<file path="config.mk">
export PLATFORM = asap7
export DESIGN_NAME = debounce_sync
export DESIGN_NICKNAME = d
export VERILOG_FILES = /design/src/rtl/debounce_sync.sv
export SDC_FILE = /design/constraint.sdc
export NUM_CORES = 1
export LEC_CHECK = 0
export BUFFER_PORTS_ARGS = -buffer_cell BUFx3_ASAP7_75t_R
export CAP_MARGIN = 15
export CORE_MARGIN = 1.5
export CORE_UTILIZATION = 43
export CORNER = BC
export CTS_CLUSTER_DIAMETER = 30
export DETAILED_ROUTE_END_ITERATION = 6
export HOLD_SLACK_MARGIN = 3.0
export PLACE_DENSITY = 0.64
export SLEW_MARGIN = 20
export SYNTH_ARGS = -nofsm -noshare
export SYNTH_HDL_FRONTEND = slang
export SYNTH_SLANG_ARGS = --single-unit
</file>
<file path="constraint.sdc">
# times in ps, capacitances in fF
create_clock -name clk -period 375 [get_ports clk]
set_input_delay 75 -clock clk [delete_from_list [all_inputs] [get_ports clk]]
set_output_delay 75 -clock clk [all_outputs]
set_load 3 [all_outputs]
</file>
<file path="src/rtl/debounce_sync.sv">
// Synchronizes an asynchronous level into clk, debounces it with a consecutive-sample
// counter, and produces a clean level, single-cycle rise/fall strobes and a rise counter.
module debounce_sync #(
    parameter int SYNC_STAGES   = 2,
    parameter int STABLE_CYCLES = 4,
    parameter int CNT_W         = 16
) (
    input  logic       clk,
    input  logic       rst,
    input  logic       d_in,
    output logic       level,
    output logic       rise,
    output logic       fall,
    output logic [7:0] rise_cnt
);

    typedef enum logic [1:0] {
        STABLE_LOW  = 2'b00,
        RISING      = 2'b01,
        STABLE_HIGH = 2'b10,
        FALLING     = 2'b11
    } state_t;

    localparam logic [CNT_W-1:0] STABLE_LIM = CNT_W'(STABLE_CYCLES);

    logic [SYNC_STAGES-1:0] sync_q, sync_d;
    state_t                 state_q, state_d;
    logic [CNT_W-1:0]       cnt_q, cnt_d;
    logic [CNT_W-1:0]       cnt_inc;
    logic                   level_q, level_d;
    logic                   rise_q, rise_d;
    logic                   fall_q, fall_d;
    logic [7:0]             rise_cnt_q, rise_cnt_d;
    logic                   s;

    // Plain shift chain; only stage 0 may go metastable, everything else reads s.
    assign sync_d  = {sync_q[SYNC_STAGES-2:0], d_in};
    assign s       = sync_q[SYNC_STAGES-1];
    assign cnt_inc = cnt_q + CNT_W'(1);

    always_comb begin
        state_d    = state_q;
        cnt_d      = cnt_q;
        level_d    = level_q;
        rise_d     = 1'b0;
        fall_d     = 1'b0;
        rise_cnt_d = rise_cnt_q;
        case (state_q)
            STABLE_LOW, RISING: begin
                if (!s) begin
                    state_d = STABLE_LOW;
                    cnt_d   = '0;
                end else if (cnt_inc == STABLE_LIM) begin
                    state_d    = STABLE_HIGH;
                    cnt_d      = '0;
                    level_d    = 1'b1;
                    rise_d     = 1'b1;
                    rise_cnt_d = rise_cnt_q + 8'd1;
                end else begin
                    state_d = RISING;
                    cnt_d   = cnt_inc;
                end
            end
            default: begin
                if (s) begin
                    state_d = STABLE_HIGH;
                    cnt_d   = '0;
                end else if (cnt_inc == STABLE_LIM) begin
                    state_d = STABLE_LOW;
                    cnt_d   = '0;
                    level_d = 1'b0;
                    fall_d  = 1'b1;
                end else begin
                    state_d = FALLING;
                    cnt_d   = cnt_inc;
                end
            end
        endcase
    end

    always_ff @(posedge clk or posedge rst) begin
        if (rst) begin
            sync_q     <= '0;
            state_q    <= STABLE_LOW;
            cnt_q      <= '0;
            level_q    <= 1'b0;
            rise_q     <= 1'b0;
            fall_q     <= 1'b0;
            rise_cnt_q <= 8'd0;
        end else begin
            sync_q     <= sync_d;
            state_q    <= state_d;
            cnt_q      <= cnt_d;
            level_q    <= level_d;
            rise_q     <= rise_d;
            fall_q     <= fall_d;
            rise_cnt_q <= rise_cnt_d;
        end
    end

    assign level    = level_q;
    assign rise     = rise_q;
    assign fall     = fall_q;
    assign rise_cnt = rise_cnt_q;

endmodule
</file>
<file path="asap7_excerpts/config.mk">
# Some lines of asap7/config.mk
# The design's config.mk overrides what is set with ?=.
export DONT_USE_CELLS          = *x1p*_ASAP7* *xp*_ASAP7*
export DONT_USE_CELLS          += SDF* ICG*
export MIN_ROUTING_LAYER       ?= M2
export MIN_CLK_ROUTING_LAYER   ?= M4
export MAX_ROUTING_LAYER       ?= M7
</file>
<file path="asap7_excerpts/tech.lef">
# Some lines of asap7/lef/asap7_tech_1x_201209.lef
LAYER M1
  TYPE ROUTING ;
  DIRECTION VERTICAL ;
  PITCH 0.036 ;
  WIDTH 0.018 ;
END M1
LAYER M2
  TYPE ROUTING ;
  DIRECTION HORIZONTAL ;
  WIDTH 0.018 ;
  PITCH 0.045 0.036 ;
END M2
LAYER M3
  TYPE ROUTING ;
  DIRECTION VERTICAL ;
  PITCH 0.036 ;
  WIDTH 0.018 ;
END M3
LAYER M4
  TYPE ROUTING ;
  DIRECTION HORIZONTAL ;
  PITCH 0.048 ;
  WIDTH 0.024 ;
END M4
LAYER M5
  TYPE ROUTING ;
  DIRECTION VERTICAL ;
  PITCH 0.048 ;
  WIDTH 0.024 ;
END M5
LAYER M6
  TYPE ROUTING ;
  DIRECTION HORIZONTAL ;
  PITCH 0.064 ;
  WIDTH 0.032 ;
END M6
LAYER M7
  TYPE ROUTING ;
  DIRECTION VERTICAL ;
  PITCH 0.064 ;
  WIDTH 0.032 ;
  TYPE ROUTING ;
  DIRECTION VERTICAL ;
END M7
# Some lines of asap7/lef/asap7sc7p5t_28_R_1x_220121a.lef
SITE asap7sc7p5t
  CLASS CORE ;
  SIZE 0.054 BY 0.270 ;
END asap7sc7p5t
</file>
<file path="asap7_excerpts/setRC.tcl">
# Some lines of asap7/setRC.tcl
# Resistance in kohm and capacitance in fF, per um of wire. Final timing uses extracted values instead.
set_layer_rc -layer M2 -resistance 4.62311E-02 -capacitance 1.84542E-01
set_layer_rc -layer M3 -resistance 3.63251E-02 -capacitance 1.53955E-01
set_layer_rc -layer M4 -resistance 2.03083E-02 -capacitance 1.89434E-01
set_layer_rc -layer M5 -resistance 1.93005E-02 -capacitance 1.71593E-01
set_layer_rc -layer M6 -resistance 1.18619E-02 -capacitance 1.76146E-01
set_layer_rc -layer M7 -resistance 1.25311E-02 -capacitance 1.47030E-01
set_wire_rc -signal -resistance 3.23151E-02 -capacitance 1.73323E-01
set_wire_rc -clock -resistance 5.13971E-02 -capacitance 1.44549E-01
</file>
<file path="asap7_excerpts/cells.lib">
/* An excerpt, not the whole library; the values are those that the flow read. Cells: for some kinds
   of gate, the type with the most total area after synthesis (run 1). It also covers part of the
   worst setup path after layout (run 1). Some of that path's arcs have their delay table, with only
   the index points near the path's slews and loads. Where several tables fit an arc's edges, the
   slowest sets its delay; tables that set no delay on this path are left out. The other tables are
   samples, cut to their first index points. All files have the units and conditions of the first.
   Everything else is left out. */
/* asap7/lib/NLDM/asap7sc7p5t_OA_RVT_FF_nldm_211120.lib.gz */
library (asap7sc7p5t_OA_RVT_FF_nldm_211120) {
  delay_model : table_lookup;
  capacitive_load_unit (1,ff);
  leakage_power_unit : "1pW";
  time_unit : "1ps";
  voltage_unit : "1V";
  nom_temperature : 0;
  nom_voltage : 0.77;
  operating_conditions (PVT_0P77V_0C) {
    process : 1;
    temperature : 0;
    voltage : 0.77;
  }
  lu_table_template (delay_template_7x7_x1) {
    variable_1 : input_net_transition;
    variable_2 : total_output_net_capacitance;
  }
  cell (OA21x2_ASAP7_75t_R) {
    area : 0.10206;
    pin (Y) {
      direction : output;
      function : "(A1 * B) + (A2 * B)";
      timing () {
        related_pin : "B";
        timing_sense : positive_unate;
        timing_type : combinational;
        when : "(A1 * !A2)";
        cell_fall (delay_template_7x7_x1) {
          index_1 ("5, 10, 20, 40");
          index_2 ("1.44, 2.88");
          values ( \
            "12.4676, 14.6307", \
            "14.1212, 16.2854", \
            "17.225, 19.4093", \
            "21.69, 24.0173" \
          );
        }
      }
    }
    pin (A1) {
      direction : input;
      capacitance : 0.618357;
      rise_capacitance : 0.61012;
      fall_capacitance : 0.618357;
    }
    pin (A2) {
      direction : input;
      capacitance : 0.64849;
      rise_capacitance : 0.64849;
      fall_capacitance : 0.648421;
    }
    pin (B) {
      direction : input;
      capacitance : 0.636321;
      rise_capacitance : 0.636321;
      fall_capacitance : 0.629252;
    }
  }
}
/* asap7/lib/NLDM/asap7sc7p5t_SIMPLE_RVT_FF_nldm_211120.lib.gz */
library (asap7sc7p5t_SIMPLE_RVT_FF_nldm_250407) {
  lu_table_template (delay_template_7x7) {
    variable_1 : input_net_transition;
    variable_2 : total_output_net_capacitance;
  }
  cell (AND3x1_ASAP7_75t_R) {
    area : 0.08748;
    cell_leakage_power : 64.4823;
    leakage_power () {
      value : 64.4823;
    }
    pin (Y) {
      direction : output;
      function : "(A * B * C)";
    }
    pin (A) {
      direction : input;
      capacitance : 0.653322;
      rise_capacitance : 0.652422;
      fall_capacitance : 0.653322;
    }
    pin (B) {
      direction : input;
      capacitance : 0.612447;
      rise_capacitance : 0.612447;
      fall_capacitance : 0.601276;
    }
    pin (C) {
      direction : input;
      capacitance : 0.645417;
      rise_capacitance : 0.645417;
      fall_capacitance : 0.633478;
    }
  }
  cell (NAND2x1_ASAP7_75t_R) {
    area : 0.08748;
    cell_leakage_power : 73.0228;
    leakage_power () {
      value : 73.0228;
    }
    pin (Y) {
      direction : output;
      function : "(!A) + (!B)";
    }
    pin (A) {
      direction : input;
      capacitance : 1.07898;
      rise_capacitance : 1.07898;
      fall_capacitance : 1.04531;
    }
    pin (B) {
      direction : input;
      capacitance : 1.08055;
      rise_capacitance : 1.07894;
      fall_capacitance : 1.08055;
    }
  }
  cell (OR5x1_ASAP7_75t_R) {
    area : 0.11664;
    pin (Y) {
      direction : output;
      function : "(A) + (B) + (C) + (D) + (E)";
      timing () {
        related_pin : "A";
        timing_sense : positive_unate;
        timing_type : combinational;
        cell_fall (delay_template_7x7) {
          index_1 ("40, 80, 160");
          index_2 ("5.76, 11.52, 23.04");
          values ( \
            "50.2192, 64.9971, 92.2677", \
            "57.8134, 72.8704, 100.342", \
            "69.2225, 84.1494, 111.89" \
          );
        }
      }
      timing () {
        related_pin : "B";
        timing_sense : positive_unate;
        timing_type : combinational;
        cell_fall (delay_template_7x7) {
          index_1 ("5, 10, 20");
          index_2 ("5.76, 11.52, 23.04");
          values ( \
            "44.4365, 59.1657, 86.4458", \
            "45.3924, 60.125, 87.4072", \
            "47.469, 62.2066, 89.4968" \
          );
        }
      }
      timing () {
        related_pin : "D";
        timing_sense : positive_unate;
        timing_type : combinational;
        cell_fall (delay_template_7x7) {
          index_1 ("10, 20, 40, 80");
          index_2 ("0.72, 1.44, 2.88");
          values ( \
            "31.9488, 35.1254, 40.2692", \
            "33.6021, 36.7786, 41.9195", \
            "36.3921, 39.5975, 44.7668", \
            "40.2084, 43.5131, 48.8743" \
          );
        }
      }
    }
    pin (A) {
      direction : input;
      capacitance : 0.56734;
      rise_capacitance : 0.56734;
      fall_capacitance : 0.565436;
    }
    pin (B) {
      direction : input;
      capacitance : 0.522478;
      rise_capacitance : 0.511084;
      fall_capacitance : 0.522478;
    }
    pin (C) {
      direction : input;
      capacitance : 0.520474;
      rise_capacitance : 0.508527;
      fall_capacitance : 0.520474;
    }
    pin (D) {
      direction : input;
      capacitance : 0.52088;
      rise_capacitance : 0.508005;
      fall_capacitance : 0.52088;
    }
    pin (E) {
      direction : input;
      capacitance : 0.561649;
      rise_capacitance : 0.547954;
      fall_capacitance : 0.561649;
    }
  }
  cell (OR5x2_ASAP7_75t_R) {
    area : 0.13122;
    pin (Y) {
      direction : output;
      function : "(A) + (B) + (C) + (D) + (E)";
      timing () {
        related_pin : "E";
        timing_sense : positive_unate;
        timing_type : combinational;
        cell_fall (delay_template_7x7) {
          index_1 ("40, 80");
          index_2 ("2.88, 5.76");
          values ( \
            "47.094, 52.8211", \
            "50.6032, 56.4196" \
          );
        }
      }
    }
    pin (A) {
      direction : input;
      capacitance : 0.567263;
      rise_capacitance : 0.567263;
      fall_capacitance : 0.565762;
    }
    pin (B) {
      direction : input;
      capacitance : 0.522543;
      rise_capacitance : 0.511176;
      fall_capacitance : 0.522543;
    }
    pin (C) {
      direction : input;
      capacitance : 0.520554;
      rise_capacitance : 0.508496;
      fall_capacitance : 0.520554;
    }
    pin (D) {
      direction : input;
      capacitance : 0.52043;
      rise_capacitance : 0.507623;
      fall_capacitance : 0.52043;
    }
    pin (E) {
      direction : input;
      capacitance : 0.562403;
      rise_capacitance : 0.54886;
      fall_capacitance : 0.562403;
    }
  }
  cell (XNOR2x1_ASAP7_75t_R) {
    area : 0.17496;
    pin (Y) {
      direction : output;
      function : "(A * B) + (!A * !B)";
      timing () {
        related_pin : "B";
        timing_sense : non_unate;
        timing_type : combinational;
        cell_rise (delay_template_7x7) {
          index_1 ("10, 20, 40");
          index_2 ("0.72, 1.44");
          values ( \
            "8.69749, 10.626", \
            "10.4827, 12.7339", \
            "13.1471, 15.8437" \
          );
        }
      }
    }
    pin (A) {
      direction : input;
      capacitance : 1.68122;
      rise_capacitance : 1.63658;
      fall_capacitance : 1.68122;
    }
    pin (B) {
      direction : input;
      capacitance : 1.69924;
      rise_capacitance : 1.68495;
      fall_capacitance : 1.69924;
    }
  }
  cell (XNOR2x2_ASAP7_75t_R) {
    area : 0.16038;
    cell_leakage_power : 154.365;
    leakage_power () {
      value : 154.365;
    }
    pin (Y) {
      direction : output;
      function : "(A * B) + (!A * !B)";
    }
    pin (A) {
      direction : input;
      capacitance : 1.08224;
      rise_capacitance : 1.07583;
      fall_capacitance : 1.08224;
    }
    pin (B) {
      direction : input;
      capacitance : 1.01434;
      rise_capacitance : 1.01434;
      fall_capacitance : 0.918217;
    }
  }
}
/* asap7/lib/NLDM/asap7sc7p5t_SEQ_RVT_FF_nldm_220123.lib */
library (asap7sc7p5t_SEQ_RVT_FF_nldm_220123) {
  lu_table_template (delay_template_7x7) {
    variable_1 : input_net_transition;
    variable_2 : total_output_net_capacitance;
  }
  power_lut_template (passive_power_template_7x1) {
    variable_1 : input_transition_time;
  }
  cell (DFFASRHQNx1_ASAP7_75t_R) {
    area : 0.37908;
    leakage_power () {
      value : 190.671;
    }
    pin (QN) {
      direction : output;
      function : "IQN";
      timing () {
        related_pin : "CLK";
        timing_sense : non_unate;
        timing_type : rising_edge;
        cell_fall (delay_template_7x7) {
          index_1 ("20, 40, 80");
          index_2 ("2.88, 5.76");
          values ( \
            "51.0991, 60.73", \
            "55.2367, 64.8754", \
            "60.7485, 70.3828" \
          );
        }
      }
    }
    pin (CLK) {
      direction : input;
      capacitance : 0.503152;
      rise_capacitance : 0.503152;
      fall_capacitance : 0.502958;
      internal_power () {
        when : "(!D * !RESETN * !SETN * !QN)";
        rise_power (passive_power_template_7x1) {
          index_1 ("5, 10");
          values ( \
            "0.3345, 0.32966" \
          );
        }
      }
    }
    pin (D) {
      direction : input;
      capacitance : 0.623429;
      rise_capacitance : 0.623429;
      fall_capacitance : 0.620511;
    }
    pin (RESETN) {
      direction : input;
      capacitance : 0.802909;
      rise_capacitance : 0.802909;
      fall_capacitance : 0.800303;
    }
    pin (SETN) {
      direction : input;
      capacitance : 1.16446;
      rise_capacitance : 1.16211;
      fall_capacitance : 1.16446;
    }
    ff (IQN,IQNN) {
      clear : "!SETN";
      clocked_on : "CLK";
      next_state : "!D";
      preset : "!RESETN";
    }
  }
}
</file>
==> The excerpt's cells in the synthesized netlist (run 1) <==
{ "synth_cell_usage": {"columns": ["cell_type", "n", "total_area_um2"], "rows": [
  ["DFFASRHQNx1", 30, 11.372],
  ["AND3x1", 16, 1.400],
  ["NAND2x1", 14, 1.225],
  ["XNOR2x2", 6, 0.962],
  ["OR5x1", 5, 0.583],
  ["XNOR2x1", 2, 0.350],
  ["OA21x2", 3, 0.306],
  ["OR5x2", 1, 0.131],
  ["other types (16)", 68, 5.978],
  ["total", 145, 22.307]
]} }

==> Slew, load and delay along the final worst setup path (run 1) <==
Extracted parasitics: loads include the wires, and delays are computed at the effective capacitance, not at the whole load.
{ "layout_launch": {"path_kind": "reg2reg", "launch_clock_arrival_ps": 36.3} }
{ "layout_path_arcs": {"columns": ["cell_type", "pins", "edges", "wire_delay_in_ps", "input_slew_ps", "fanout", "output_load_fF", "arc_delay_ps"], "rows": [
  ["DFFASRHQNx1", "CLK -> QN", "rise -> fall", 0.0, 20.7, 6, 5.67, 60.4],
  ["OR5x1", "A -> Y", "fall -> fall", 0.3, 41.2, 10, 8.13, 55.5],
  ["OR5x2", "E -> Y", "fall -> fall", 2.0, 51.7, 6, 5.45, 52.9],
  ["OR5x1", "D -> Y", "fall -> fall", 0.6, 25.9, 2, 1.47, 37.7],
  ["OA21x2", "B -> Y", "fall -> fall", 0.1, 15.9, 3, 2.87, 18.0],
  ["OR5x1", "B -> Y", "fall -> fall", 0.2, 12.2, 7, 6.71, 47.9],
  ["OR5x1", "E -> Y", "fall -> fall", 0.8, 43.0, 1, 1.72, 40.6],
  ["XNOR2x1", "B -> Y", "fall -> rise", 0.1, 17.2, 1, 0.79, 10.2]
]} }
{ "layout_path_end": {"arrival_ps": 363.7, "required_time_ps": 398.1, "slack_ps": 34.4} }

==> flow_summary.toml, run 1 <==
[finish]
finalNetCount = 191
area_growth_pct = 17.9
final_cells = 240
final_area_um2 = 26.3
drive_gt1_share_pct = 21.8
diodes = 0
fillCellCount = 250

[cts]
clk_latency_ps = 36
cts_setup_buffers = 0
htreeDepth = 2
cts.hold.buffers_added = 0
cts_tree = "done"
clockRootBuffer = "BUFx2"
cts_buffers = 5
clkTransAtPathRegs_ps = 21
cts-resized-gates = 0
clockBufferDepth = 2
cts_sinks = 30

[placement]
io_buffer_count = 13
dpl.hpwl_um = 264
gp_congestion = 0.520
placed_cells = 233
dpl-instance-area_um2 = 25.7

[sta]
min_period_over_period_pct = 90.8
fmax_ghz = 2.94
hold-worst-slack_ps = 32.5
slew_viol_final = 0
fin_setup_tns_ps = 0
worst_slew_pin_slew_ps = 180
finalHoldViolCount = 0
relSlewSlack_pct = 43.7
period_needed_ps = 341
skew_ps = 3.12
final-setup-viol-count = 0
rsz0062_at_grt = "false"

[grt]
grt_max_degree = 31
grt_pass1_vias = 1323
grt-ovfl-total = 0
grt_usage_pct = 4.51
grt_pass1_wl_um = 591

[route]
wl_m2_um = 133
dr.pass1.iters = 4
viasPerCell = 5.88
dr_wl_m4_um = 22
wl_um = 349
ant_nets = 0
m3_length_um = 184
dr.first_iter.drc_count = 30
drc_errors = 0
vias = 1411
wire_per_inst_um = 1.45

[logic_synthesis]
syn-instance-count = 145
yosysWarnings = 1
synth_seq_area_share_pct = 51.0
synthArstFlopShare_pct = 100
ys_types = 24
yosys_most_used_dff = "DFFASRHQNx1"
yosys_register_bits = 30
syn-mean-instance-area_um2 = 0.154
syn_area_um2 = 22.3

[pwr]
power.internal_mw = 0.166
power_frac_comb_pct = 30.1
vdd_drop_max_mv = 1.80
p_leak_nw = 11.7
p_clk_share_pct = 27.0
seq_power_share_pct = 42.8
powerDensity_mw_per_mm2 = 10100
p_sw_mw = 0.0998
switching_share_pct = 37.6

[run]
max-cap-violations = 0

[floorplanning]
rows = 26
start_util_pct = 44.2
die_y_um = 10.2
die_width_um = 10.2
pin_count = 14
core-area_um2 = 50.4
die_area_um2 = 104

[critical_path]
r2r_slack_ps = 34
worstPathArrival_ps = 364
cp.required_ps = 398
crit_fanout = 10
start_kind = "flop"
end_kind = "flop"
crit_type = "reg2reg"

[outcome]
status = "finished clean"

[min_path]
hp-class = "reg2reg"
[cells by family after synthesis]
family / synth area share, %
DFF: 51.0
and+or+nand+nor: 29.2
xor gates and xnor gates: 8.76
buffers and inverters: 5.56
other: 0.196
AOI/OAI and AO/OA: 5.29
[Yosys cell counts (all sizes together), types with 5 or more instances]
| cell type | number | area [µm²] |
|---|---|---|
| OR5 | 6 | 0.714 |
| DFFASRHQN | 30 | 11.4 |
| INV | 16 | 0.700 |
| BUF | 6 | 0.539 |
| NAND2 | 14 | 1.22 |
| AND3 | 16 | 1.40 |
| OR3 | 9 | 0.787 |
| OR4 | 6 | 0.612 |
| NOR2 | 5 | 0.437 |
| XNOR2 | 8 | 1.31 |
[final timing paths]
kind / depth (start not counted) / start / endpoint
worst max-delay path: 7 / cnt_q[0] / rise_cnt[7]
worst min-delay path: 1 / sync_q[0] / sync_q[1]
worst max register to register: 7 / cnt_q[0] / rise_cnt[7]
worst min register to register: 1 / sync_q[0] / sync_q[1]
max in group asynchronous: 2 / rst / cnt_q[4]
min in group asynchronous: 2 / rst / rise_cnt[6]
[layer usage]
layer  share of wire, %  track usage (%)  vias up
M7                    0                0        -
M6                    0                0        0
M5                  2.0             1.36        0
M4                  6.3             1.79       15
M3                   53             9.40       51
M2                   38             9.39      804
M1                    -                -      541
[cell type report]
type	count	area [µm²]	area share (%)
tie cells	30	1.31	4.99
flip-flops and latches	30	11.4	43.2
clock inverters	1	0.0729	0.277
well taps	52	1.52	5.76
inverters	16	0.700	2.66
repair buffers	13	1.14	4.32
multi-input cells	92	9.65	36.7
clock buffers	6	0.539	2.05
[power by group through the flow]
stage	combinational [mW]	clock (mW)	sequential [mW]
2_1_floorplan	0.0683	0	0.114
3_3_place_gp	0.0797	0	0.116
6_report	0.0800	0.0718	0.114
5_1_grt	0.0840	0.0764	0.115
4_1_cts	0.0807	0.0731	0.114
3_5_place_dp	0.0803	0	0.116
[layout by cell type, fill, tap and decap left out]
cell / n
DFFASRHQNx1: 30
TIEHIx1: 30
INVx1: 16
AND3x1: 16
NAND2x1: 14
BUFx3: 13
OR3x1: 9
OR4x1: 6
XNOR2x2: 6
OR5x1: 5
NOR2x1: 5
BUFx2: 5
OAI21x1: 4
AND4x1: 4
XOR2x2: 4
OR2x2: 4
OA21x2: 3
AND2x2: 3
AOI21x1: 2
NOR3x1: 2
AO21x1: 2
XNOR2x1: 2
OR5x2: 1
BUFx8: 1
INVx3: 1
[worst max-delay path: stages (launching register included)]
cell and delay (ps):
DFFASRHQNx1 60, OR5x1 56, OR5x2 53, OR5x1 38
OA21x2 18, OR5x1 48, OR5x1 41, XNOR2x1 10
[flip-flops by register name, indices dropped and copies added, names as in the netlist]
register / flops
rise_cnt: 8
sync_q: 2
rise: 1
state_q: 1
fall: 1
cnt_q: 16
level: 1
[per-stage QoR]
stage	setup WS, ps	util, %	total power [mW]
global route	29.7	52.2	0.275
finish	34.4	52.2	0.265
global placement	44.8	51.0	0.195
floorplan	59.7	-	0.183
detailed placement	41.2	51.0	0.197
CTS	37.8	52.2	0.267
No activity file was read; power rests on OpenSTA's default activity.
==> run 2, diff against run 1 <==
- CORE_ASPECT_RATIO: default -> 1.25
- CORE_MARGIN: 1.5 -> 1
==> run 2 against run 1 <==
Critical path depth is the same. Sequential power hardly changed. Routed wire length is 1.1% lower. Clock power is 28% higher. Maximum frequency grew 0.96%. Count of clock-buffer cells in the layout is 2 higher. Non-clock buffer count did not move. Cell count is 2.9% higher. Total power rose by 7.7%. Clock skew shrank 0.26 ps. Via count decreased by 0.28%. Largest cell class unchanged.
==> flow_summary.toml, run 2 (same netlist as run 1, synthesis figures left out) <==
[outcome]
status = "finished clean"

[floorplanning]
die_width_um = 8.44
core-area_um2 = 49.9
pin_count = 14
start_util_pct = 44.7
die_area_um2 = 84.9
die_y_um = 10.1
rows = 29

[placement]
io_buffer_count = 13
placed_cells = 239
dpl.hpwl_um = 261
gp_congestion = 0.493
dpl-instance-area_um2 = 25.9

[finish]
layout_common_cells = "DFFASRHQNx1, TIEHIx1, INVx1, AND3x1, NAND2x1"
diodes = 0
final_cells = 247
area_growth_pct = 19.7
post-route-util_pct = 53.5
largest_reg_flops = 16
fillCellCount = 277
drive_gt1_share_pct = 22.2
top_register = "cnt_q"
finalNetCount = 191
final_area_um2 = 26.7

[pwr]
powerDensity_mw_per_mm2 = 10700
p_leak_nw = 12.0
vdd_drop_max_mv = 2.06

[critical_path]
max_stage_delay_ps = 60
crit_slowest_cell = "DFFASRHQNx1"
crit_type = "reg2reg"
r2r_start = "cnt_q[0]"
start_kind = "flop"
path_buf_inv = 0
critPathTopFamily = "simple AND/OR/NAND/NOR gates"
cp.required_ps = 399
worstPathArrival_ps = 361
end_kind = "flop"
cp-startpoint = "cnt_q[0]"
crit_chain = "OR5x1, OR5x2, OR5x1, OA21x2, OR5x1, OR5x1, XNOR2x1"
crit_path_frequent_cell = "OR5x1"
crit_fanout = 10

[sta]
rsz0062_at_grt = "false"
worst_slew_pin_slew_ps = 179
fin_setup_tns_ps = 0
period_needed_ps = 337
slew_viol_final = 0
hold-worst-slack_ps = 31.8
fmax_ghz = 2.96
final-setup-viol-count = 0
finalHoldViolCount = 0
relSlewSlack_pct = 44.1
min_period_over_period_pct = 90.0
skew_ps = 2.87

[grt]
grt_pass1_vias = 1344
grt_pass1_wl_um = 591
grt_max_degree = 31
grt_usage_pct = 5.66
grt-ovfl-total = 0

[cts]
cts.hold.buffers_added = 0
clockBufferDepth = 2
cts_buffers = 5
clk_latency_ps = 37
cts_setup_buffers = 0
clockRootBuffer = "BUFx2"
htreeDepth = 2
cts_tree = "done"
clkTransAtPathRegs_ps = 20
cts-resized-gates = 0
cts_sinks = 30

[route]
wl_um = 345
ant_nets = 0
wire_per_inst_um = 1.40
viasPerCell = 5.70
dr.first_iter.drc_count = 23
drc_errors = 0
dr.pass1.iters = 2
vias = 1407

[min_path]
hp-class = "reg2reg"
holdCritStartpoint = "sync_q[0]"

[run]
max-cap-violations = 0
run 2: changes by cell type in the layout (fill, tap and decap cells not counted):
cell and change:
BUFx12 +1, BUFx2 +1, INVx3 -1
run 2: per-layer routing:
metal / GRT usage (%) / wire length, µm / up-vias
M7: 0 / 0 / -
M4: 2.42 / 23 / 18
M2: 11.4 / 127 / 797
M5: 2.36 / 13 / 0
M3: 11.5 / 182 / 53
M6: 0 / 0 / 0
M1: - / - / 539
run 2: area by class of cell:
cell class / count / area, µm² / share of cell area [%]
tap: 58 / 1.69 / 6.33
tie: 30 / 1.31 / 4.91
multi-input combinational: 92 / 9.65 / 36.1
timing repair buffer: 13 / 1.14 / 4.26
sequential: 30 / 11.4 / 42.6
clock buffer: 8 / 0.846 / 3.17
inverter: 16 / 0.700 / 2.62
run 2: per-stage QoR:
| step | power [mW] | setup WS [ps] |
|---|---|---|
| finish | 0.286 | 37.6 |
| global route | 0.296 | 29.7 |
| CTS | 0.288 | 38.8 |
| detailed placement | 0.196 | 42.2 |
| global placement | 0.195 | 45.8 |
| floorplan | 0.183 | 59.7 |
run 2: path summary, 6_finish.rpt:
path / end / slack, ps / cells after the start
worst max-delay path: rise_cnt[7] / 38 / 7
worst min-delay path: sync_q[1] / 32 / 1
worst max register to register: rise_cnt[7] / 38 / 7
worst min register to register: sync_q[1] / 32 / 1
max in group asynchronous: cnt_q[0] / 267 / 2
min in group asynchronous: rise_cnt[6] / 80 / 2
run 2: power breakdown:
group,leakage (nW),internal [mW],switching [mW]
clock,0.641,0.0511,0.0411
combinational,8.22,0.0382,0.0417
sequential,3.10,0.0962,0.0176
total,12.0,0.185,0.100
run 2: worst reg2reg max path: stages (launching register included):
cell	delay, ps
DFFASRHQNx1	60
OR5x1	56
OR5x2	54
OR5x1	38
OA21x2	18
OR5x1	47
OR5x1	42
XNOR2x1	10
==> run 3, diff against run 2 <==
- PLACE_DENSITY: 0.64 -> 0.62
==> run 3 against run 2 <==
Maximum frequency shrank 0.74%. Clock power shrank 0.7%. Critical path type unchanged. Combinational power shrank 0.6%. Sequential share of layout area is the same. Core utilization is the same.
==> flow_summary.toml, run 3 (same netlist as run 1, synthesis figures left out) <==
[outcome]
status = "finished clean"

[cts]
cts_buffers = 5
clk_latency_ps = 37
clockRootBuffer = "BUFx2"
clockBufferDepth = 2
cts_setup_buffers = 0
cts-resized-gates = 0
clkTransAtPathRegs_ps = 21
cts.hold.buffers_added = 0
htreeDepth = 2
cts_tree = "done"
cts_sinks = 30

[critical_path]
r2r_start = "cnt_q[0]"
worstRegToRegCells = 7
end_kind = "flop"
worstPathArrival_ps = 362
r2r_slack_ps = 35
start_kind = "flop"
crit_type = "reg2reg"
cp.required_ps = 398
crit_fanout = 10
rr_endpoint = "rise_cnt[7]"

[placement]
dpl.hpwl_um = 257
gp_congestion = 0.509
io_buffer_count = 13
dpl-instance-area_um2 = 25.9
placed_cells = 239

[finish]
multi_input_area_um2 = 9.65
finalNetCount = 191
final-seq-area_um2 = 11.4
final_cells = 247
fillCellCount = 268
drive_gt1_share_pct = 22.2
diodes = 0
layout_common_cells = "DFFASRHQNx1, TIEHIx1, INVx1, AND3x1, NAND2x1"
final_area_um2 = 26.7
post-route-util_pct = 53.5
area_growth_pct = 19.7
largest_reg_flops = 16
top_register = "cnt_q"

[sta]
fin_setup_tns_ps = 0
hold-worst-slack_ps = 32.7
skew_ps = 3.36
relSlewSlack_pct = 42.3
min_period_over_period_pct = 90.6
fmax_ghz = 2.94
period_needed_ps = 340
slew_viol_final = 0
worst_slew_pin_slew_ps = 185
final-setup-viol-count = 0
rsz0062_at_grt = "false"
finalHoldViolCount = 0

[route]
wire_per_inst_um = 1.39
vias = 1416
viasPerCell = 5.73
wl_um = 343
drc_errors = 0
dr.first_iter.drc_count = 53
ant_nets = 0
dr.pass1.iters = 2

[min_path]
holdPathStages = 1
hold_end = "sync_q[1]"
holdCritStartpoint = "sync_q[0]"
hp-class = "reg2reg"

[floorplanning]
pin_count = 14
die_width_um = 8.44
rows = 29
start_util_pct = 44.7
die_y_um = 10.1
die_area_um2 = 84.9
core-area_um2 = 49.9

[run]
max-cap-violations = 0

[pwr]
vdd_drop_max_mv = 1.92
powerDensity_mw_per_mm2 = 10700
p_leak_nw = 12.0

[grt]
grt_max_degree = 31
grt_pass1_wl_um = 578
grt-ovfl-total = 0
grt_usage_pct = 5.52
grt_pass1_vias = 1307
==> run 3: per-layer routing <==
metal  GRT usage (%)  vias up  wire, µm
M5              2.51        0        13
M6                 0        0         0
M1                 -      541         -
M3              11.0       51       181
M7                 0        -         0
M4              2.47       17        20
M2              11.1      807       126
==> run 3: area by class of cell <==
cell class              count  share of cell area, %
multi-input cells          92                   36.1
repair buffers             13                   4.26
flip-flops and latches     30                   42.6
inverters                  16                   2.62
well taps                  58                   6.33
clock buffers               8                   3.17
tie cells                  30                   4.91
==> run 3: where the power goes <==
part,total (mW),internal (mW),switching (mW)
clock network,0.0916,0.0511,0.0406
logic,0.0794,0.0382,0.0413
registers,0.114,0.0962,0.0176
==> run 3: worst max path at each step <==
stage                  start           to  slack, ps  cells past startpoint
finish              cnt_q[0]  rise_cnt[7]         35                      7
detailed placement  cnt_q[0]  rise_cnt[7]         41                      7
CTS                 cnt_q[0]  rise_cnt[7]         36                      7
floorplan           cnt_q[0]  rise_cnt[7]         60                      9
global route        cnt_q[0]  rise_cnt[7]         28                      7
global placement    cnt_q[0]  rise_cnt[7]         45                      7
==> run 3: metrics by stage <==
stage | worst slack (ps) | power, mW
3_3_place_gp | 45.1 | 0.195
6_report | 35.1 | 0.285
2_1_floorplan | 59.7 | 0.183
5_1_grt | 27.9 | 0.295
3_5_place_dp | 40.8 | 0.196
4_1_cts | 36.3 | 0.287
==> run 3: worst max-delay path: stages, from the launching register on <==
cell and delay (ps):
DFFASRHQNx1 61, OR5x1 56, OR5x2 53, OR5x1 37, OA21x2 18, OR5x1 47
OR5x1 41, XNOR2x1 10
